--- src/rtl/uart_prog_loader_if.sv ---
// Memory write port driven by the UART program loader.
// master = loader, slave = target memory bank.
interface uart_prog_loader_if #(
  parameter int NUM_TARGETS = 2,
  parameter int ADDR_W      = 14,
  parameter int DATA_W      = 32
);
  logic                   upg_wen_o;
  logic [NUM_TARGETS-1:0] upg_sel_o;
  logic [ADDR_W-1:0]      upg_adr_o;
  logic [DATA_W-1:0]      upg_dat_o;

  modport master (
    output upg_wen_o,
    output upg_sel_o,
    output upg_adr_o,
    output upg_dat_o
  );

  modport slave (
    input upg_wen_o,
    input upg_sel_o,
    input upg_adr_o,
    input upg_dat_o
  );
endinterface

--- src/rtl/uart_prog_loader.sv ---
// UART boot loader: framed 8N1 bytes -> word writes into one of
// several on-chip memories, one status byte back per frame.
module uart_prog_loader #(
  parameter int CLK_HZ       = 100_000_000,
  parameter int BAUD         = 128_000,
  parameter int ADDR_W       = 14,
  parameter int DATA_W       = 32,
  parameter int NUM_TARGETS  = 2,
  parameter int TIMEOUT_BITS = 64
) (
  input  logic               upg_clk_i,
  input  logic               upg_rst_i,
  input  logic               upg_rx_i,
  output logic               upg_tx_o,
  output logic               upg_busy_o,
  output logic               upg_done_o,
  uart_prog_loader_if.master upg
);

  localparam int CPB  = CLK_HZ / BAUD;
  localparam int HALF = CPB / 2;
  localparam int CW   = $clog2(CPB);
  localparam int BPW  = DATA_W / 8;
  localparam int BCW  = (BPW > 1) ? $clog2(BPW) : 1;
  localparam int TMO  = TIMEOUT_BITS * CPB;
  localparam int TW   = $clog2(TMO + 2);
  localparam logic [32:0] DEPTH = 33'd1 << ADDR_W;

  localparam logic [7:0] HDR   = 8'hA5;
  localparam logic [7:0] R_OK  = 8'h4F;
  localparam logic [7:0] R_ERR = 8'h45;
  localparam logic [7:0] R_TMO = 8'h54;

  // ---------------- RX ----------------
  typedef enum logic [1:0] {
    R_IDLE, R_START, R_DATA, R_STOP
  } rx_st_t;

  rx_st_t          rx_st, rx_st_d;
  logic            rx_m, rx_s, rx_p;
  logic [CW-1:0]   rx_cnt;
  logic [2:0]      rx_bit;
  logic [7:0]      rx_sh;
  logic [7:0]      rx_byte;
  logic            rx_vld;
  logic            rx_ferr;
  logic            rx_fall;
  logic            rx_tick;

  assign rx_fall = rx_p & ~rx_s;
  assign rx_tick = (rx_cnt == CW'(CPB - 1));

  // two-flop synchroniser plus one delay for edge detect
  always_ff @(posedge upg_clk_i) begin
    if (upg_rst_i) begin
      rx_m <= 1'b1;
      rx_s <= 1'b1;
      rx_p <= 1'b1;
    end else begin
      rx_m <= upg_rx_i;
      rx_s <= rx_m;
      rx_p <= rx_s;
    end
  end

  // receiver sequencing: start check, 8 data bits, stop bit
  always_comb begin
    rx_st_d = rx_st;
    unique case (rx_st)
      R_IDLE:  if (rx_fall) rx_st_d = R_START;
      R_START: if (rx_cnt == CW'(HALF - 1))
                 rx_st_d = rx_s ? R_IDLE : R_DATA;
      R_DATA:  if (rx_tick && rx_bit == 3'd7)
                 rx_st_d = R_STOP;
      R_STOP:  if (rx_tick) rx_st_d = R_IDLE;
      default: rx_st_d = R_IDLE;
    endcase
  end

  // receiver state, bit timing and byte capture
  always_ff @(posedge upg_clk_i) begin
    if (upg_rst_i) begin
      rx_st   <= R_IDLE;
      rx_cnt  <= '0;
      rx_bit  <= '0;
      rx_sh   <= '0;
      rx_byte <= '0;
      rx_vld  <= 1'b0;
      rx_ferr <= 1'b0;
    end else begin
      rx_st  <= rx_st_d;
      rx_vld <= 1'b0;
      if (rx_st == R_IDLE || rx_st != rx_st_d ||
          (rx_st == R_DATA && rx_tick))
        rx_cnt <= '0;
      else
        rx_cnt <= rx_cnt + 1'b1;
      if (rx_st == R_START)
        rx_bit <= '0;
      if (rx_st == R_DATA && rx_tick) begin
        rx_sh  <= {rx_s, rx_sh[7:1]};
        rx_bit <= rx_bit + 1'b1;
      end
      if (rx_st == R_STOP && rx_tick) begin
        rx_vld  <= 1'b1;
        rx_byte <= rx_sh;
        rx_ferr <= ~rx_s;
      end
    end
  end

  // ---------------- main FSM ----------------
  typedef enum logic [2:0] {
    S_IDLE, S_TGT, S_LEN0, S_LEN1,
    S_DATA, S_CSUM, S_RESP, S_DONE
  } st_t;

  st_t               st, st_d;
  logic [7:0]        code_d;
  logic              set_done;
  logic              put_word;
  logic [15:0]       len_d;
  logic [DATA_W-1:0] word_d;
  logic              tmo_hit;

  logic [7:0]        csum;
  logic [6:0]        tgt_q;
  logic              last_q;
  logic [7:0]        len_lo;
  logic [15:0]       len_q;
  logic [15:0]       wcnt;
  logic [ADDR_W-1:0] adr_q;
  logic [BCW-1:0]    bcnt;
  logic [DATA_W-1:0] word_q;
  logic [TW-1:0]     tmo_q;
  logic [7:0]        resp_q;
  logic              tx_go;
  logic              tx_done;
  logic              done_q;

  assign upg_done_o = done_q;
  assign upg_busy_o = (st != S_IDLE) && (st != S_DONE);
  assign len_d      = {rx_byte, len_lo};
  assign tmo_hit    = (tmo_q == TW'(TMO));

  // byte k of the word lands in bits [8k+7:8k]
  always_comb begin
    word_d = word_q;
    word_d[{bcnt, 3'b000} +: 8] = rx_byte;
  end

  // next state and per-byte decisions
  always_comb begin
    st_d     = st;
    code_d   = R_ERR;
    set_done = 1'b0;
    put_word = 1'b0;
    unique case (st)
      S_IDLE:
        if (rx_vld && !rx_ferr && rx_byte == HDR)
          st_d = S_TGT;
      S_RESP:
        if (tx_done)
          st_d = done_q ? S_DONE : S_IDLE;
      S_DONE: ;
      default: begin
        if (rx_vld && rx_ferr) begin
          st_d = S_RESP;
        end else if (tmo_hit) begin
          st_d   = S_RESP;
          code_d = R_TMO;
        end else if (rx_vld) begin
          unique case (st)
            S_TGT:
              st_d = (rx_byte[6:0] >= 7'(NUM_TARGETS))
                     ? S_RESP : S_LEN0;
            S_LEN0:
              st_d = S_LEN1;
            S_LEN1:
              if ({17'd0, len_d} > DEPTH) st_d = S_RESP;
              else if (len_d == 16'd0)    st_d = S_CSUM;
              else                        st_d = S_DATA;
            S_DATA:
              if (bcnt == BCW'(BPW - 1)) begin
                put_word = 1'b1;
                if (wcnt == len_q - 16'd1) st_d = S_CSUM;
              end
            S_CSUM: begin
              st_d = S_RESP;
              if (rx_byte == csum) begin
                code_d   = R_OK;
                set_done = last_q;
              end
            end
            default: ;
          endcase
        end
      end
    endcase
  end

  // state register, frame datapath and write port
  always_ff @(posedge upg_clk_i) begin
    if (upg_rst_i) begin
      st            <= S_IDLE;
      csum          <= '0;
      tgt_q         <= '0;
      last_q        <= 1'b0;
      len_lo        <= '0;
      len_q         <= '0;
      wcnt          <= '0;
      adr_q         <= '0;
      bcnt          <= '0;
      word_q        <= '0;
      tmo_q         <= '0;
      resp_q        <= '0;
      tx_go         <= 1'b0;
      done_q        <= 1'b0;
      upg.upg_wen_o <= 1'b0;
      upg.upg_sel_o <= '0;
      upg.upg_adr_o <= '0;
      upg.upg_dat_o <= '0;
    end else begin
      st    <= st_d;
      tx_go <= (st_d == S_RESP) && (st != S_RESP);
      if (st_d == S_RESP && st != S_RESP)
        resp_q <= code_d;
      if (set_done)
        done_q <= 1'b1;

      upg.upg_wen_o <= put_word;
      upg.upg_sel_o <= put_word
                       ? (NUM_TARGETS'(1) << tgt_q) : '0;
      if (put_word) begin
        upg.upg_dat_o <= word_d;
        upg.upg_adr_o <= adr_q;
        adr_q         <= adr_q + 1'b1;
        wcnt          <= wcnt + 1'b1;
      end

      if (st == S_IDLE && st_d == S_TGT)
        csum <= '0;
      else if (rx_vld && (st == S_TGT || st == S_LEN0 ||
                          st == S_LEN1 || st == S_DATA))
        csum <= csum ^ rx_byte;

      if (rx_vld) begin
        unique case (st)
          S_TGT: begin
            tgt_q  <= rx_byte[6:0];
            last_q <= rx_byte[7];
          end
          S_LEN0: len_lo <= rx_byte;
          S_LEN1: begin
            len_q <= len_d;
            adr_q <= '0;
            wcnt  <= '0;
            bcnt  <= '0;
          end
          S_DATA: begin
            word_q <= word_d;
            bcnt   <= (bcnt == BCW'(BPW - 1))
                      ? '0 : bcnt + 1'b1;
          end
          default: ;
        endcase
      end

      if (st == S_TGT || st == S_LEN0 || st == S_LEN1 ||
          st == S_DATA || st == S_CSUM)
        tmo_q <= rx_vld ? '0 : tmo_q + 1'b1;
      else
        tmo_q <= '0;
    end
  end

  // ---------------- TX ----------------
  logic          tx_act;
  logic [CW-1:0] tx_cnt;
  logic [3:0]    tx_bit;
  logic [8:0]    tx_frm;

  // status byte shifter: start, 8 data bits LSB first, stop
  always_ff @(posedge upg_clk_i) begin
    if (upg_rst_i) begin
      upg_tx_o <= 1'b1;
      tx_act   <= 1'b0;
      tx_cnt   <= '0;
      tx_bit   <= '0;
      tx_frm   <= '0;
      tx_done  <= 1'b0;
    end else begin
      tx_done <= 1'b0;
      if (tx_go) begin
        tx_frm   <= {1'b1, resp_q};
        upg_tx_o <= 1'b0;
        tx_cnt   <= '0;
        tx_bit   <= '0;
        tx_act   <= 1'b1;
      end else if (tx_act) begin
        if (tx_cnt == CW'(CPB - 1)) begin
          tx_cnt <= '0;
          if (tx_bit == 4'd9) begin
            tx_act   <= 1'b0;
            tx_done  <= 1'b1;
            upg_tx_o <= 1'b1;
          end else begin
            upg_tx_o <= tx_frm[tx_bit];
            tx_bit   <= tx_bit + 1'b1;
          end
        end else begin
          tx_cnt <= tx_cnt + 1'b1;
        end
      end
    end
  end

endmodule

--- src/flat_wrapper.sv ---
// flat-port wrapper written by rule: the top's interface ports become plain ports
module uart_prog_loader_flat 
#(
  parameter int CLK_HZ       = 100_000_000,
  parameter int BAUD         = 128_000,
  parameter int ADDR_W       = 14,
  parameter int DATA_W       = 32,
  parameter int NUM_TARGETS  = 2,
  parameter int TIMEOUT_BITS = 64
)
  (upg_clk_i, upg_rst_i, upg_rx_i, upg_tx_o, upg_busy_o, upg_done_o, upg_upg_wen_o, upg_upg_sel_o, upg_upg_adr_o, upg_upg_dat_o);
  uart_prog_loader_if #(.NUM_TARGETS(NUM_TARGETS), .ADDR_W(ADDR_W), .DATA_W(DATA_W)) upg_i ();
  input  logic upg_clk_i;
  input  logic upg_rst_i;
  input  logic upg_rx_i;
  output logic upg_tx_o;
  output logic upg_busy_o;
  output logic upg_done_o;
  output wire logic [$bits(upg_i.upg_wen_o)-1:0] upg_upg_wen_o;
  output wire logic [$bits(upg_i.upg_sel_o)-1:0] upg_upg_sel_o;
  output wire logic [$bits(upg_i.upg_adr_o)-1:0] upg_upg_adr_o;
  output wire logic [$bits(upg_i.upg_dat_o)-1:0] upg_upg_dat_o;
  assign upg_upg_wen_o = upg_i.upg_wen_o;
  assign upg_upg_sel_o = upg_i.upg_sel_o;
  assign upg_upg_adr_o = upg_i.upg_adr_o;
  assign upg_upg_dat_o = upg_i.upg_dat_o;
  uart_prog_loader #(.CLK_HZ(CLK_HZ), .BAUD(BAUD), .ADDR_W(ADDR_W), .DATA_W(DATA_W), .NUM_TARGETS(NUM_TARGETS), .TIMEOUT_BITS(TIMEOUT_BITS)) u_core (.upg_clk_i(upg_clk_i), .upg_rst_i(upg_rst_i), .upg_rx_i(upg_rx_i), .upg_tx_o(upg_tx_o), .upg_busy_o(upg_busy_o), .upg_done_o(upg_done_o), .upg(upg_i));
endmodule
--- config.mk ---
export PLATFORM = ihp-sg13g2
export DESIGN_NAME = uart_prog_loader_flat
export DESIGN_NICKNAME = d
export VERILOG_FILES = /design/src/rtl/uart_prog_loader_if.sv /design/src/rtl/uart_prog_loader.sv /design/src/flat_wrapper.sv
export SDC_FILE = /design/constraint.sdc
export NUM_CORES = 1
export LEC_CHECK = 0
export ABC_AREA = 1
export BUFFER_PORTS_ARGS = -buffer_cell sg13g2_buf_2
export CELL_PAD_IN_SITES_DETAIL_PLACEMENT = 1
export CELL_PAD_IN_SITES_GLOBAL_PLACEMENT = 1
export CORE_MARGIN = 20
export CORE_UTILIZATION = 48
export DETAILED_ROUTE_END_ITERATION = 8
export PLACE_DENSITY_LB_ADDON = 0.15
export SLEW_MARGIN = 40
export SYNTH_ARGS = -nofsm -noshare
export SYNTH_HDL_FRONTEND = slang
export SYNTH_SLANG_ARGS = --single-unit
--- constraint.sdc ---
create_clock -name upg_clk_i -period 2 [get_ports upg_clk_i]
set_input_delay 0.2 -clock upg_clk_i [delete_from_list [all_inputs] [get_ports upg_clk_i]]
set_output_delay 0.2 -clock upg_clk_i [all_outputs]
set_load 0.1 [all_outputs]
After elaboration in Yosys (flattened, before gate mapping)
Cells that the tools add are included.
{"block": "classes", "addsub": 10, "magnitude_cmp": 3, "eq_ne": 25, "shifts": 3, "mux": 61, "bitwise_logic": 8, "reduce_logical": 39}
{"operator": "16-bit 2-to-1 mux", "n": 3}
{"operator": "14-bit 2-to-1 mux", "n": 3}
{"operator": "8-bit 2-to-1 mux", "n": 5}
{"operator": "3-bit 2-to-1 mux", "n": 12}
{"operator": "16-bit by 1-bit adder with 16-bit output (second input constant)", "n": 2}
{"operator": "32-bit bitwise mux", "n": 1}
{"operator": "8-bit by 7-bit variable shift with 32-bit output (first input constant)", "n": 1}
{"operator": "8-bit by 7-bit variable part select with 32-bit output", "n": 1}
{"operator": "1-bit 2-to-1 mux", "n": 24}
{"operator": "10-bit by 1-bit adder with 10-bit output (second input constant)", "n": 2}
{"operator": "10-bit equality test (second input constant)", "n": 2}
{"operator": "3-bit equality test (second input constant)", "n": 6}
{"operator": "16-bit equality test", "n": 1}
{"operator": "16-bit equality test (second input constant)", "n": 1}
{"operator": "16-bit by 15-bit greater-than comparator with 1-bit output (second input constant)", "n": 1}
{"operator": "16-bit zero test", "n": 1}
{"operator": "16-bit by 1-bit subtractor with 16-bit output (second input constant)", "n": 1}
{"operator": "3-bit case mux with 5 select lines", "n": 1}
{"operator": "14-bit by 1-bit adder with 14-bit output (second input constant)", "n": 1}
{"operator": "2-bit 2-to-1 mux", "n": 6}
{"operator": "2-bit AND reduction", "n": 6}
{"operator": "10-bit by 9-bit equality test with 1-bit output (second input constant)", "n": 1}
{"operator": "1-bit logical AND", "n": 10}
{"operator": "10-bit 2-to-1 mux", "n": 1}
{"operator": "other kinds (34)", "n": 56}
{"block": "totals", "register_bits": 244, "in_bits": 3, "out_inout_bits": 52, "wordCells": 183}

Depth between registers and ports, before layout
Gate-level depths: netlist (run 1).
{"block": "logic_depth", "word_depth": 12, "mapped_depth": 23, "ltp_nobuf": 22}

Worst setup path before layout (run 1)
Ideal clock, no wire load.
{"block": "synth_path", "path_kind": "register to register", "from": "register u_core.st[0]", "to": "register u_core.resp_q[3]", "setup_time_ns": 0.124, "t_arrival_ns": 1.862, "required_time_ns": 1.876, "path_slack_ns": 0.014, "stages_incl_launch_ff": 14, "n_path_buf": 2, "synth_period_minus_slack_ns": 1.986, "cell_sequence": "dfrbpq_1 > buf_8 > nand2_1 > nor2_1 > nor2_1 > nand2_1 > inv_1 > a21o_1 > inv_1 > nor3_1 > nand3_1 > buf_2 > a21oi_1 > nor2_1"}
{"block": "synth_via", "elab_chain_cells": 9, "elab_cells_between_ends": 26, "classes_between": "eq/ne (9); mux (14); reduce/logical (3)"}
{"element": "from (decl)", "line_no": "uart_prog_loader.sv:118", "source": "st_t st, st_d;"}
{"element": "from (signal assigned)", "line_no": "uart_prog_loader.sv:224", "source": "st <= st_d;"}
{"element": "3-bit 2-to-1 mux", "line_no": "uart_prog_loader.sv:186", "source": "if (wcnt == len_q - 16'd1) st_d = S_CSUM;"}
{"element": "3-bit 2-to-1 mux", "line_no": "uart_prog_loader.sv:184", "source": "if (bcnt == BCW'(BPW - 1)) begin"}
{"element": "3-bit case mux with 5 select lines", "line_no": "uart_prog_loader.sv:173", "source": "unique case (st)"}
{"element": "3-bit 2-to-1 mux", "line_no": "uart_prog_loader.sv:172", "source": "end else if (rx_vld) begin"}
{"element": "3-bit 2-to-1 mux", "line_no": "uart_prog_loader.sv:169", "source": "end else if (tmo_hit) begin"}
{"element": "3-bit 2-to-1 mux", "line_no": "uart_prog_loader.sv:167", "source": "if (rx_vld && rx_ferr) begin"}
{"element": "3-bit case mux with 3 select lines", "line_no": "uart_prog_loader.sv:158", "source": "unique case (st)"}
{"element": "3-bit equality test", "line_no": "uart_prog_loader.sv:226", "source": "if (st_d == S_RESP && st != S_RESP)"}
{"element": "1-bit logical AND", "line_no": "uart_prog_loader.sv:226"}
{"element": "to (signal assigned)", "line_no": "uart_prog_loader.sv:227", "source": "resp_q <= code_d;"}
{"element": "to (decl)", "line_no": "uart_prog_loader.sv:136", "source": "logic [7:0] resp_q;"}
Parallel ways exist; a longest one is shown, timed or not.
A chain may end at the register's enable or synchronous reset.

Final worst setup path (run 1)
{"block": "layout_path", "from": "register u_core.len_q[0]", "to": "register u_core.resp_q[0]"}
{"block": "layout_via", "elab_chain_cells": 11}
{"element": "from (decl)", "line_no": "uart_prog_loader.sv:130", "source": "logic [15:0] len_q;"}
{"element": "from (signal assigned)", "line_no": "uart_prog_loader.sv:255", "source": "len_q <= len_d;"}
{"element": "16-bit by 1-bit subtractor with 16-bit output", "line_no": "uart_prog_loader.sv:186"}
{"element": "16-bit equality test", "line_no": "uart_prog_loader.sv:186"}
{"element": "3-bit 2-to-1 mux", "line_no": "uart_prog_loader.sv:186"}
{"element": "3-bit 2-to-1 mux", "line_no": "uart_prog_loader.sv:184"}
{"element": "3-bit case mux with 5 select lines", "line_no": "uart_prog_loader.sv:173"}
{"element": "3-bit 2-to-1 mux", "line_no": "uart_prog_loader.sv:172"}
{"element": "3-bit 2-to-1 mux", "line_no": "uart_prog_loader.sv:169"}
{"element": "3-bit 2-to-1 mux", "line_no": "uart_prog_loader.sv:167"}
{"element": "3-bit case mux with 3 select lines", "line_no": "uart_prog_loader.sv:158"}
{"element": "3-bit equality test", "line_no": "uart_prog_loader.sv:226"}
{"element": "1-bit logical AND", "line_no": "uart_prog_loader.sv:226"}
No other way between the ends.

==> results of run 1 <==
-- worst reg2reg max path, stage delays in order (launching register included) --
cell and delay, ns:
dfrbpq_2 0.19, nor2_2 0.06, nand4_1 0.11, buf_2 0.11, nor3_2 0.10, nand3_1 0.16
nor3_2 0.10, nand3_1 0.17, buf_1 0.12, nand2_2 0.04, nand2_2 0.04, nand2_2 0.03
nand3_1 0.08, nor2b_1 0.09, nand2_2 0.07, nand2_2 0.04, nand2_2 0.05, nand3_1 0.10
buf_1 0.10, nand2_2 0.05, a21oi_2 0.06
-- cells in the mapped netlist --
cell type / number / area share [%]
nand3_1: 27 / 1.2
xor2_1: 10 / 0.71
dfrbpq_1: 236 / 56
nand2_1: 148 / 5.2
buf_8: 3 / 0.34
nand3b_1: 2 / 0.12
a21o_1: 4 / 0.25
nor2b_1: 11 / 0.48
and4_1: 1 / 0.071
nor2_2: 8 / 0.42
nor3_2: 6 / 0.48
buf_1: 67 / 2.4
o21ai_1: 170 / 7.5
nand2_2: 5 / 0.26
and3_1: 2 / 0.12
and2_1: 4 / 0.18
nand2b_1: 8 / 0.35
nor2_1: 127 / 4.5
buf_2: 3 / 0.13
inv_4: 1 / 0.053
a22oi_1: 2 / 0.11
inv_2: 5 / 0.18
nor3_1: 80 / 3.5
buf_4: 2 / 0.14
tiehi: 1 / 0.035
xnor2_1: 16 / 1.1
a21oi_1: 156 / 6.9
nand4_1: 17 / 0.90
nor4_1: 13 / 0.69
inv_1: 209 / 5.5
-- repair_timing --
action                     CTS  global route
setup endpoints to repair    8            63
resized for setup            6            63
pin swaps                   12            29
setup buffers               26            41
-- per-layer routing --
metal,global-route usage [%],wire length (um)
Metal3,12.3,15700
Metal4,0.171,767
Metal5,0,0
Metal2,22.1,23300
-- power breakdown --
| part | total [mW] | internal, mW | switching (mW) |
|---|---|---|---|
| clock network | 4.04 | 2.66 | 1.39 |
| registers | 6.39 | 6.39 | 0.00143 |
| logic | 0.146 | 0.0243 | 0.121 |
-- final timing paths --
check	from	end	slack, ns	cells past startpoint
min	upg_rx_i	u_core.rx_m$_SDFF_PP1_	0.07	2
max	u_core.len_q[0]$_SDFFE_PP0P_	u_core.resp_q[0]$_SDFFE_PP0P_	-0.002	20
max reg2reg	u_core.len_q[0]$_SDFFE_PP0P_	u_core.resp_q[0]$_SDFFE_PP0P_	-0.002	20
min reg2reg	u_core.rx_m$_SDFF_PP1_	u_core.rx_s$_SDFF_PP1_	0.27	1
-- metrics by stage --
stage / cells / TNS [ns] / instance area (um2) / power (mW)
after global placement: 1666 / 0 / 23000 / 6.58
after CTS: 1734 / -0.00641 / 24800 / 10.6
after detailed placement: 1666 / -0.384 / 23000 / 6.58
final: 1769 / -0.00155 / 25300 / 10.6
after floorplan: 1579 / 0 / 22300 / 6.55
after global routing: 1769 / -1.53 / 25300 / 10.8
-- final cells by class --
cell class	instances	area, um2	share of cell area (%)
clock buffer	41	1660	6.57
tie	236	1710	6.76
sequential	236	11600	45.7
inverter	215	1200	4.75
multi-input combinational	817	7360	29.1
timing repair buffer	223	1790	7.06
clock inverter	1	10.9	0.0430
-- flip-flops by register name (all words and copies together) (netlist names), 10 cells and up --
signal / count
u_core.wcnt: 16
u_core.tx_cnt: 10
u_core.rx_cnt: 10
u_core.word_q: 32
u_core.tmo_q: 16
u_core.upg.upg_adr_o: 14
u_core.adr_q: 14
u_core.upg.upg_dat_o: 32
u_core.len_q: 16
-- kinds of logic after synthesis --
group | synth area share, %
compound gates | 14.7
xor+xnor | 1.83
buf+inv | 8.74
flops | 56.2
other cells | 0.0353
simple gates | 18.5
==> metrics.log, run 1 <==
[metrics] ordered list of cells on the worst path: nor2_2 > nand4_1 > buf_2 > nor3_2 > nand3_1 > nor3_2 > nand3_1 > buf_1 > nand2_2 > nand2_2 > nand2_2 > nand3_1 > nor2b_1 > nand2_2 > nand2_2 > nand2_2 > nand3_1 > buf_1 > nand2_2 > a21oi_2
[metrics] Detailed Route Iter0 Violations: approximately 400
[metrics] Max Fclk: 500 MHz
[metrics] Clk pin slew, worst setup/hold paths: approximately 0.02 ns
[metrics] Min-Delay Path Class: primary input to flop
[metrics] maximum capacitance violations: 0
[metrics] TritonCTS clock tree: built
[metrics] maximum root-to-sink buffer count: 3
[metrics] routed wire length: 39700 um
[metrics] synthesized area: roughly 20000 um2
[metrics] Remaining Overflow, GRT: 0
[metrics] worst slew pin tran: around 0.35 ns
[metrics] outcome: complete, but fails checks
[metrics] remaining antenna violation count after routing: 0
[metrics] Std-Cell Core Area: roughly 42000 um2
[metrics] Detailed Routing Iterations Pass 1: 4
[metrics] wire length of the first global-routing pass: 62500 um
[metrics] highest-count cells in the layout ignoring fill and taps: tiehi, dfrbpq_1, inv_1, o21ai_1, buf_1
[metrics] sequential cell area fraction in the yosys report: between 50% and 60%
[metrics] number of distinct standard cells referenced by the synthesized netlist: 30
[metrics] top-level port count: 55
[metrics] worst slack at placement: -0.0915 ns
[metrics] fraction of final layout cells sized beyond drive strength 1: roughly 11%
[metrics] diode insertion count for antenna repair: 0
[metrics] synthesized area per cell: between 15 and 20 um2
[metrics] Synth-to-Final Area Change: 23.1%
[metrics] critical path required time: between 2 and 2.5 ns
[metrics] post-DR wirelength/cell: between 20 and 25 um
[metrics] utilization after layout: between 50% and 60%
[metrics] leading cell type in the layout, fill and taps excluded: tiehi
[metrics] min cycle time layout: 2.00 ns
[metrics] total routing usage reported by global routing: 8.35%
[metrics] delay of the slowest cell on the worst path: around 0.19 ns
[metrics] number of global-route vias before repair: approximately 9900
[metrics] maximum level of the CTS H-tree: 3
[metrics] Final Setup Violations: 1
[metrics] routability congestion estimate: between 0.4 and 0.5
[metrics] cell with the biggest individual delay on the critical path: dfrbpq_2
[metrics] largest vdd supply drop: roughly 18 mV
[metrics] headroom to the max-slew limit: a little under nine tenths
[metrics] root buf cell: buf_8
[metrics] placed wire-length estimate after detailed placement: slightly below 30000 um
[metrics] cell family with the largest share of critical-path delay: simple AND/OR/NAND/NOR gates
[metrics] endpoint type of the worst setup path: flop
[metrics] maximum clock skew at final layout: ~0.0088 ns
[metrics] P per Cell Area: approximately 420 nW/um2
[metrics] antenna violations before repair: 0
[metrics] failing checks: negative setup slack
[metrics] pins over their fanout limit: 0
[metrics] count of unresolved DRC violations after routing: 0
[metrics] element type at the critical path start: flop
[metrics] smallest hold slack: roughly 0.073 ns
[metrics] Avg Vias per Cell: approximately 5.3
[metrics] maximum number of pins on one net before global-route repair: 9
[metrics] category of the critical setup timing path: flop to flop
[metrics] fillers: approximately 2900
[metrics] static leakage: a little under 1000 nW
[metrics] number of well taps: 0
[metrics] placement row count: 54
[metrics] Setup WS post-layout: -0.00155 ns
[metrics] Clock Sinks: around 240
[metrics] count of input and output buffers: 54
[metrics] cell with the most instances on the worst path: nand2_2
[metrics] count of endpoints failing hold in the final timing report: 0
[metrics] Hold Buf Count CTS: 0
[metrics] number of buffers added by the clock tree synthesis step: 39
[metrics] final critical-path share of the clock period: 100%
[metrics] Synthesis Warnings: 1
[metrics] data arrival time at the worst-slack endpoint: around 2.2 ns
[metrics] flops & latches, synth: roughly 240
[metrics] starting density of the core: 48.7%
[metrics] total via count after detailed routing: 9443
[metrics] clock latency on the worst-skew pair: between 0.2 and 0.3 ns
[metrics] area of the die: about 61000 um2
[metrics] setup repair after global routing missed its margin: yes
[metrics] Die W: around 250 um
[metrics] number of buffers and inverters on the critical path: 3
[metrics] final layout net count: roughly 1800
[metrics] Die Y-Extent: about 250 um
[metrics] Critical Path Fanout Max: 5
[metrics] number of max-slew violations in the final report: 0
[metrics] Synth Instances: 1344
Note: power is estimated with default switching activity, not from simulation.
==> run 2: changes to the inputs <==
- CORE_MARGIN: 20 -> not set
==> metrics.log, run 2 (same netlist as run 1, synthesis figures left out) <==
[metrics] outcome: complete, but fails checks (unchanged)
[metrics] failing checks: negative setup slack (unchanged)
[metrics] total routing usage reported by global routing: 8.62% (was 8.35%)
[metrics] starting density of the core: 48.9% (was 48.7%)
[metrics] Final Setup Violations: 1 (unchanged)
[metrics] highest-count cells in the layout ignoring fill and taps: tiehi, dfrbpq_1, inv_1, o21ai_1, a21oi_1 (was tiehi, dfrbpq_1, inv_1, o21ai_1, buf_1)
[metrics] setup repair after global routing missed its margin: yes (unchanged)
[metrics] static leakage: 1000 nW (was 993 nW)
[metrics] fin area: 25100 um2 (was 25300 um2)
[metrics] Avg Vias per Cell: 5.32 (was 5.34)
[metrics] critical path required time: 2.16 ns (about the same)
[metrics] area of the die: 58600 um2 (was 61000 um2)
[metrics] fin cells: 1749 (was 1769)
[metrics] Critical Path Fanout Max: 5 (unchanged)
[metrics] internal reg-to-reg setup slack: -0.006 ns (was -0.002 ns)
[metrics] Clk pin slew, worst setup/hold paths: 0.03 ns (was 0.02 ns)
[metrics] maximum capacitance violations: 0 (unchanged)
[metrics] fillers: 2885 (was 2884)
[metrics] Hold Buf Count CTS: 0 (unchanged)
[metrics] pins over their fanout limit: 0 (unchanged)
[metrics] min cycle time layout: 2.01 ns (was 2.00 ns)
[metrics] proportion of power drawn by combinational gates: 1.4% (about the same)
[metrics] final layout net count: 1751 (was 1771)
[metrics] antenna violations before repair: 0 (unchanged)
[metrics] count of unresolved DRC violations after routing: 0 (unchanged)
[metrics] smallest hold slack: 0.0663 ns (was 0.0733 ns)
[metrics] number of cells in the design after placement: 1675 (was 1666)
[metrics] number of max-slew violations in the final report: 0 (unchanged)
[metrics] RR Endpoint: u_core.tx_go$_SDFF_PP0_ (was u_core.resp_q[0]$_SDFFE_PP0P_)
[metrics] endpoint type of the worst setup path: flop (unchanged)
[metrics] cell-internal power: 9.07 mW (about the same)
[metrics] Routed Metal3 length: 15700 um (about the same)
[metrics] Clock Sinks: 236 (unchanged)
[metrics] largest vdd supply drop: 6.05 mV (was 17.8 mV)
[metrics] leading registers by flop count: u_core.upg.upg_dat_o (32), u_core.word_q (32) (unchanged)
[metrics] element type at the critical path start: flop (unchanged)
[metrics] data arrival time at the worst-slack endpoint: 2.17 ns (was 2.16 ns)
[metrics] count of endpoints failing hold in the final timing report: 0 (unchanged)
[metrics] sum of routed wire segments on Metal2: 21900 um (was 23300 um)
[metrics] worst slew pin tran: 0.297 ns (was 0.351 ns)
[metrics] P_sw: 1.51 mW (about the same)
[metrics] cell with the most instances on the worst path: nand2_1 (was nand2_2)
[metrics] remaining antenna violation count after routing: 0 (unchanged)
[metrics] maximum clock skew at final layout: 0.00692 ns (was 0.00883 ns)
[metrics] Detail Route Metal4 WL: 471 um (was 767 um)
[metrics] fraction of final layout cells sized beyond drive strength 1: 9.55% (was 10.9%)
[metrics] Detailed Routing Iterations Pass 1: 4 (unchanged)
[metrics] leading cell type in the layout, fill and taps excluded: tiehi (unchanged)
[metrics] number of buffers added by the clock tree synthesis step: 39 (unchanged)
[metrics] top-level port count: 55 (unchanged)
[metrics] Min-Delay Path Class: primary input to flop (unchanged)
[metrics] post-DR wirelength/cell: 21.8 um (was 22.5 um)
[metrics] maximum root-to-sink buffer count: 3 (unchanged)
[metrics] Detailed Route Iter0 Violations: 453 (was 399)
[metrics] hold worst-path end: u_core.rx_m$_SDFF_PP1_ (unchanged)
[metrics] Std-Cell Core Area: 42100 um2 (was 42200 um2)
[metrics] routability congestion estimate: 0.470 (was 0.487)
[metrics] diode insertion count for antenna repair: 0 (unchanged)
[metrics] placed wire-length estimate after detailed placement: 28800 um (was 29000 um)
[metrics] routed wire length: 38100 um (was 39700 um)
[metrics] total via count after detailed routing: 9310 (was 9443)
[metrics] Die Y-Extent: 242 um (was 247 um)
[metrics] Sw Share: 14.2% (was 14.3%)
[metrics] cell with the biggest individual delay on the critical path: dfrbpq_2 (unchanged)
[metrics] Setup WS post-layout: -0.00564 ns (was -0.00155 ns)
[metrics] TritonCTS clock tree: built (unchanged)
[metrics] Remaining Overflow, GRT: 0 (unchanged)
[metrics] post-place instance area: 23000 um2 (about the same)
[metrics] count of input and output buffers: 54 (unchanged)
[metrics] number of well taps: 0 (unchanged)
[metrics] category of the critical setup timing path: flop to flop (unchanged)
[metrics] delay of the slowest cell on the worst path: 0.19 ns (about the same)
[metrics] cell depth of the worst hold path: 2 (unchanged)
[metrics] maximum level of the CTS H-tree: 3 (unchanged)
[metrics] headroom to the max-slew limit: 88.1% (was 86.0%)
[metrics] placement row count: 54 (unchanged)
[metrics] worst hold start: upg_rx_i (unchanged)
[metrics] sequential power share: 60.4% (about the same)
[metrics] Die W: 242 um (was 247 um)
[metrics] ordered list of cells on the worst path: nor2_2 > nand4_1 > nor3_2 > nand3_1 > nor3_2 > nand3_1 > nand2_1 > nand2_1 > nand2_1 > nand2_1 > nand2_1 > nor2b_1 > nand2_2 > nand2_2 > nand2_2 > nand3_1 > buf_4 > buf_1 > nor2_1 (was nor2_2 > nand4_1 > buf_2 > nor3_2 > nand3_1 > nor3_2 > nand3_1 > buf_1 > nand2_2 > nand2_2 > nand2_2 > nand3_1 > nor2b_1 > nand2_2 > nand2_2 > nand2_2 > nand3_1 > buf_1 > nand2_2 > a21oi_2)
[metrics] root buf cell: buf_8 (unchanged)
[metrics] part of the power in the clock network: 38.2% (about the same)
[metrics] clock latency on the worst-skew pair: 0.29 ns (about the same)
[metrics] wire length of the first global-routing pass: 61700 um (was 62500 um)
[metrics] Seq. cell area: 11600 um2 (about the same)
[metrics] final critical-path share of the clock period: 100% (about the same)
[metrics] area of the multi-input gates: 7310 um2 (was 7360 um2)
[metrics] P per Cell Area: 421 nW/um2 (was 418 nW/um2)
[metrics] origin of the critical flop-to-flop path: u_core.len_q[0]$_SDFFE_PP0P_ (unchanged)
[metrics] logic depth of the worst register-to-register path: 19 (was 20)
[metrics] maximum number of pins on one net before global-route repair: 9 (unchanged)
[metrics] Max Fclk: 499 MHz (was 500 MHz)
[metrics] number of global-route vias before repair: 9956 (was 9901)
[metrics] Synth-to-Final Area Change: 22.0% (was 23.1%)
==> run 2: cell count changes in the layout (fill, tap and decap cells not counted), moves of 3 or more <==
cell	change
dfrbpq_1	+8
nand2_1	+13
nand2_2	-13
dfrbpq_2	-8
nor2_2	-3
nor2_1	+3
buf_1	-21
==> run 2: final cells by class <==
type,count,area share (%)
Sequential cell,236,46.1
Multi-Input combinational cell,817,29.1
Tie cell,236,6.82
Clock buffer,41,6.63
Timing Repair Buffer,203,6.53
Inverter,215,4.76
Clock inverter,1,0.0434
==> run 2: how the worst max path moves through the flow <==
| stage | start | to | slack [ns] | cells past startpoint |
|---|---|---|---|---|
| 3_3_place_gp | u_core.len_q[0]$_SDFFE_PP0P_ | u_core.resp_q[3]$_SDFFE_PP0P_ | 0.07 | 14 |
| 4_1_cts | u_core.len_q[2]$_SDFFE_PP0P_ | u_core.resp_q[0]$_SDFFE_PP0P_ | 0.004 | 18 |
| 5_1_grt | u_core.len_q[0]$_SDFFE_PP0P_ | u_core.tx_go$_SDFF_PP0_ | -0.20 | 18 |
| 6_report | u_core.len_q[0]$_SDFFE_PP0P_ | u_core.tx_go$_SDFF_PP0_ | -0.006 | 19 |
| 3_5_place_dp | u_core.len_q[0]$_SDFFE_PP0P_ | u_core.resp_q[0]$_SDFFE_PP0P_ | -0.06 | 16 |
| 2_1_floorplan | u_core.st[0]$_SDFF_PP0_ | u_core.resp_q[3]$_SDFFE_PP0P_ | 0.01 | 13 |
==> run 2: metrics by stage <==
stage / power, mW / setup slack (ns) / TNS (ns) / util [%]
6_report: 10.6 / -0.00564 / -0.00564 / 59.6
5_1_grt: 10.8 / -0.197 / -1.45 / 59.6
4_1_cts: 10.6 / 0.00396 / 0 / 58.8
3_5_place_dp: 6.58 / -0.0606 / -0.239 / 54.7
3_3_place_gp: 6.58 / 0.0693 / 0 / 54.7
2_1_floorplan: 6.55 / 0.0141 / 0 / -
==> run 2: critical path, delay by kind of cell, from the launching register on <==
kind | cells | cell delay (ns)
DFF | 1 | 0.19
buffers and inverters | 2 | 0.21
and+or+nand+nor | 17 | 1.48
==> run 2: layer usage <==
metal	vias up	share of wire (%)	track usage, %
Metal3	91	41	13.1
Metal2	4098	58	22.3
Metal4	0	1.2	0.0373
Metal5	-	0	0
Metal1	5121	-	-
==> run 2: repair_timing <==
| action | 4_1_cts | 5_1_grt |
|---|---|---|
| cloned | 0 | 0 |
| pin swaps | 7 | 29 |
| setup endpoints to repair | 7 | 27 |
| setup buffers | 7 | 27 |
| resized for setup | 0 | 42 |
==> run 2: power groups by stage <==
stage	Combinational, mW	Sequential (mW)	Clock [mW]
after global placement	0.136	6.44	0
after floorplan	0.104	6.44	0
after global routing	0.175	6.39	4.28
after detailed placement	0.139	6.44	0
after CTS	0.139	6.39	4.10
final	0.148	6.39	4.04
==> run 3: changes to the inputs <==
- CORE_MARGIN: not set -> 18
==> metrics.log, run 3 (same netlist as run 1, synthesis figures left out) <==
[metrics] starting density of the core: 48.9% (unchanged)
[metrics] Detailed Route Iter0 Violations: 400 (was 453)
[metrics] Detailed Routing Iterations Pass 1: 4 (unchanged)
[metrics] maximum level of the CTS H-tree: 3 (unchanged)
[metrics] Synth-to-Final Area Change: 21.9% (was 22.0%)
[metrics] top-level port count: 55 (unchanged)
[metrics] outcome: complete, but fails checks (unchanged)
[metrics] start point of the critical path: u_core.st[0]$_SDFF_PP0_ (was u_core.len_q[0]$_SDFFE_PP0P_)
[metrics] Clock Sinks: 236 (unchanged)
[metrics] Metal2 layer usage reported by global route: 22.6% (was 22.3%)
[metrics] Final Setup Violations: 8 (was 1)
[metrics] setup repair after global routing missed its margin: yes (unchanged)
[metrics] maximum capacitance violations: 0 (unchanged)
[metrics] Metal4 layer usage reported by global route: 0% (was 0.0373%)
[metrics] Sw Share: 14.3% (was 14.2%)
[metrics] highest-count cells in the layout ignoring fill and taps: tiehi, dfrbpq_1, inv_1, o21ai_1, a21oi_1 (unchanged)
[metrics] count of endpoints failing hold in the final timing report: 0 (unchanged)
[metrics] sequential power share: 60.4% (about the same)
[metrics] Critical Path Fanout Max: 4 (was 5)
[metrics] Setup WS post-layout: -0.0494 ns (was -0.00564 ns)
[metrics] maximum clock skew at final layout: 0.00579 ns (was 0.00692 ns)
[metrics] routed wire length: 38600 um (was 38100 um)
[metrics] part of the power in the clock network: 38.3% (was 38.2%)
[metrics] leading cell type in the layout, fill and taps excluded: tiehi (unchanged)
[metrics] category of the critical setup timing path: flop to flop (unchanged)
[metrics] Most Used Layer, Global Route: Metal2 (unchanged)
[metrics] total routing usage reported by global routing: 8.61% (was 8.62%)
[metrics] maximum root-to-sink buffer count: 3 (unchanged)
[metrics] placement row count: 54 (unchanged)
[metrics] post-DR wirelength/cell: 22.0 um (was 21.8 um)
[metrics] worst hold start: upg_rx_i (unchanged)
[metrics] critical path required time: 2.16 ns (about the same)
[metrics] element type at the critical path start: flop (unchanged)
[metrics] remaining antenna violation count after routing: 0 (unchanged)
[metrics] Clk pin slew, worst setup/hold paths: 0.02 ns (was 0.03 ns)
[metrics] TritonCTS clock tree: built (unchanged)
[metrics] worst slack at placement: -0.0684 ns (was -0.0606 ns)
[metrics] wire length of the first global-routing pass: 61600 um (was 61700 um)
[metrics] Die Y-Extent: 243 um (was 242 um)
[metrics] final critical-path share of the clock period: 102% (was 100%)
[metrics] placed wire-length estimate after detailed placement: 28900 um (was 28800 um)
[metrics] failing checks: negative setup slack (unchanged)
[metrics] maximum number of pins on one net before global-route repair: 9 (unchanged)
[metrics] worst slew pin tran: 0.335 ns (was 0.297 ns)
[metrics] proportion of power drawn by combinational gates: 1.4% (about the same)
[metrics] number of buffers added by the clock tree synthesis step: 39 (unchanged)
[metrics] root buf cell: buf_8 (unchanged)
[metrics] Std-Cell Core Area: 42100 um2 (unchanged)
[metrics] GRT Metal3 Usage: 12.8% (was 13.1%)
[metrics] utilization after layout: 59.6% (about the same)
[metrics] final layout net count: 1754 (was 1751)
[metrics] Min-Delay Path Class: primary input to flop (unchanged)
[metrics] area of the die: 59100 um2 (was 58600 um2)
[metrics] min cycle time layout: 2.05 ns (was 2.01 ns)
[metrics] count of unresolved DRC violations after routing: 0 (unchanged)
[metrics] leading registers by flop count: u_core.upg.upg_dat_o (32), u_core.word_q (32) (unchanged)
[metrics] post-place instance area: 23000 um2 (about the same)
[metrics] number of well taps: 0 (unchanged)
[metrics] fillers: 2912 (was 2885)
[metrics] P per Cell Area: 422 nW/um2 (was 421 nW/um2)
[metrics] number of max-slew violations in the final report: 0 (unchanged)
[metrics] static leakage: 993 nW (was 1000 nW)
[metrics] Hold Buf Count CTS: 0 (unchanged)
[metrics] Max Fclk: 488 MHz (was 499 MHz)
[metrics] smallest hold slack: 0.0635 ns (was 0.0663 ns)
[metrics] count of input and output buffers: 54 (unchanged)
[metrics] origin of the critical flop-to-flop path: u_core.st[0]$_SDFF_PP0_ (was u_core.len_q[0]$_SDFFE_PP0P_)
[metrics] endpoint type of the worst setup path: flop (unchanged)
[metrics] Remaining Overflow, GRT: 0 (unchanged)
[metrics] P_sw: 1.52 mW (was 1.51 mW)
[metrics] total via count after detailed routing: 9393 (was 9310)
[metrics] cell-internal power: 9.07 mW (about the same)
[metrics] clock latency on the worst-skew pair: 0.30 ns (was 0.29 ns)
[metrics] Die W: 243 um (was 242 um)
[metrics] antenna violations before repair: 0 (unchanged)
[metrics] fraction of final layout cells sized beyond drive strength 1: 9.82% (was 9.55%)
[metrics] routability congestion estimate: 0.472 (was 0.470)
[metrics] Avg Vias per Cell: 5.36 (was 5.32)
[metrics] headroom to the max-slew limit: 86.6% (was 88.1%)
[metrics] pins over their fanout limit: 0 (unchanged)
[metrics] fin area: 25100 um2 (about the same)
[metrics] data arrival time at the worst-slack endpoint: 2.21 ns (was 2.17 ns)
[metrics] number of global-route vias before repair: 9797 (was 9956)
[metrics] diode insertion count for antenna repair: 0 (unchanged)
[metrics] largest vdd supply drop: 12.5 mV (was 6.05 mV)
[run 3: changes by cell type in the layout (fill, tap and decap cells not counted), sizes merged]
cell and delta:
buf +3
[run 3: power by group through the flow]
stage	combinational, mW	clock [mW]	sequential (mW)
global route	0.172	4.28	6.39
detailed placement	0.136	0	6.44
CTS	0.137	4.11	6.39
global placement	0.134	0	6.44
floorplan	0.104	0	6.44
finish	0.145	4.05	6.39
[run 3: final timing paths]
check	slack (ns)	depth (start not counted)	end
worst max-delay path	-0.05	23	u_core.adr_q[4]$_SDFF_PP0_
worst min-delay path	0.06	2	u_core.rx_m$_SDFF_PP1_
worst max register to register	-0.05	23	u_core.adr_q[4]$_SDFF_PP0_
worst min register to register	0.27	1	u_core.tmo_q[0]$_SDFF_PP0_
[run 3: cell type report]
cell class / instances / area (um2) / share of cell area [%]
sequential: 236 / 11600 / 46.1
multi-input combinational: 817 / 7310 / 29.1
tie: 236 / 1710 / 6.83
clock buffer: 41 / 1660 / 6.63
timing repair buffer: 206 / 1630 / 6.50
inverter: 215 / 1200 / 4.76
clock inverter: 1 / 10.9 / 0.0434
[run 3: metal layers]
layer,routed length (um),up-vias,share of wire [%]
Metal1,-,5132,-
Metal5,0,-,0
Metal3,15400,98,40
Metal4,456,0,1.2
Metal2,22700,4163,59
[run 3: metrics by stage]
stage / instances / setup TNS, ns / total power [mW]
2_1_floorplan: 1579 / 0 / 6.55
3_3_place_gp: 1665 / 0 / 6.58
3_5_place_dp: 1665 / -0.101 / 6.58
4_1_cts: 1716 / 0 / 10.6
5_1_grt: 1752 / -2.15 / 10.8
6_report: 1752 / -0.181 / 10.6
[run 3: worst max-delay path: stages, from the launching register on]
cell,delay [ns]
dfrbpq_2,0.19
inv_4,0.03
nand3_1,0.11
nor2_2,0.09
nand4_1,0.14
buf_2,0.14
nor2_2,0.08
nand2_2,0.06
nor2_2,0.09
nand2_2,0.07
inv_2,0.05
buf_1,0.08
buf_1,0.08
buf_1,0.07
buf_1,0.06
buf_1,0.06
buf_1,0.06
buf_1,0.07
buf_1,0.07
buf_1,0.07
buf_1,0.06
buf_1,0.07
nor2_1,0.03
nor3_1,0.08
[run 3: repair_timing]
action                                  CTS  global route
setup buffers                             9            41
gates resized for setup                   5            34
endpoints found under the setup margin    4            43
pin swaps                                 1            24
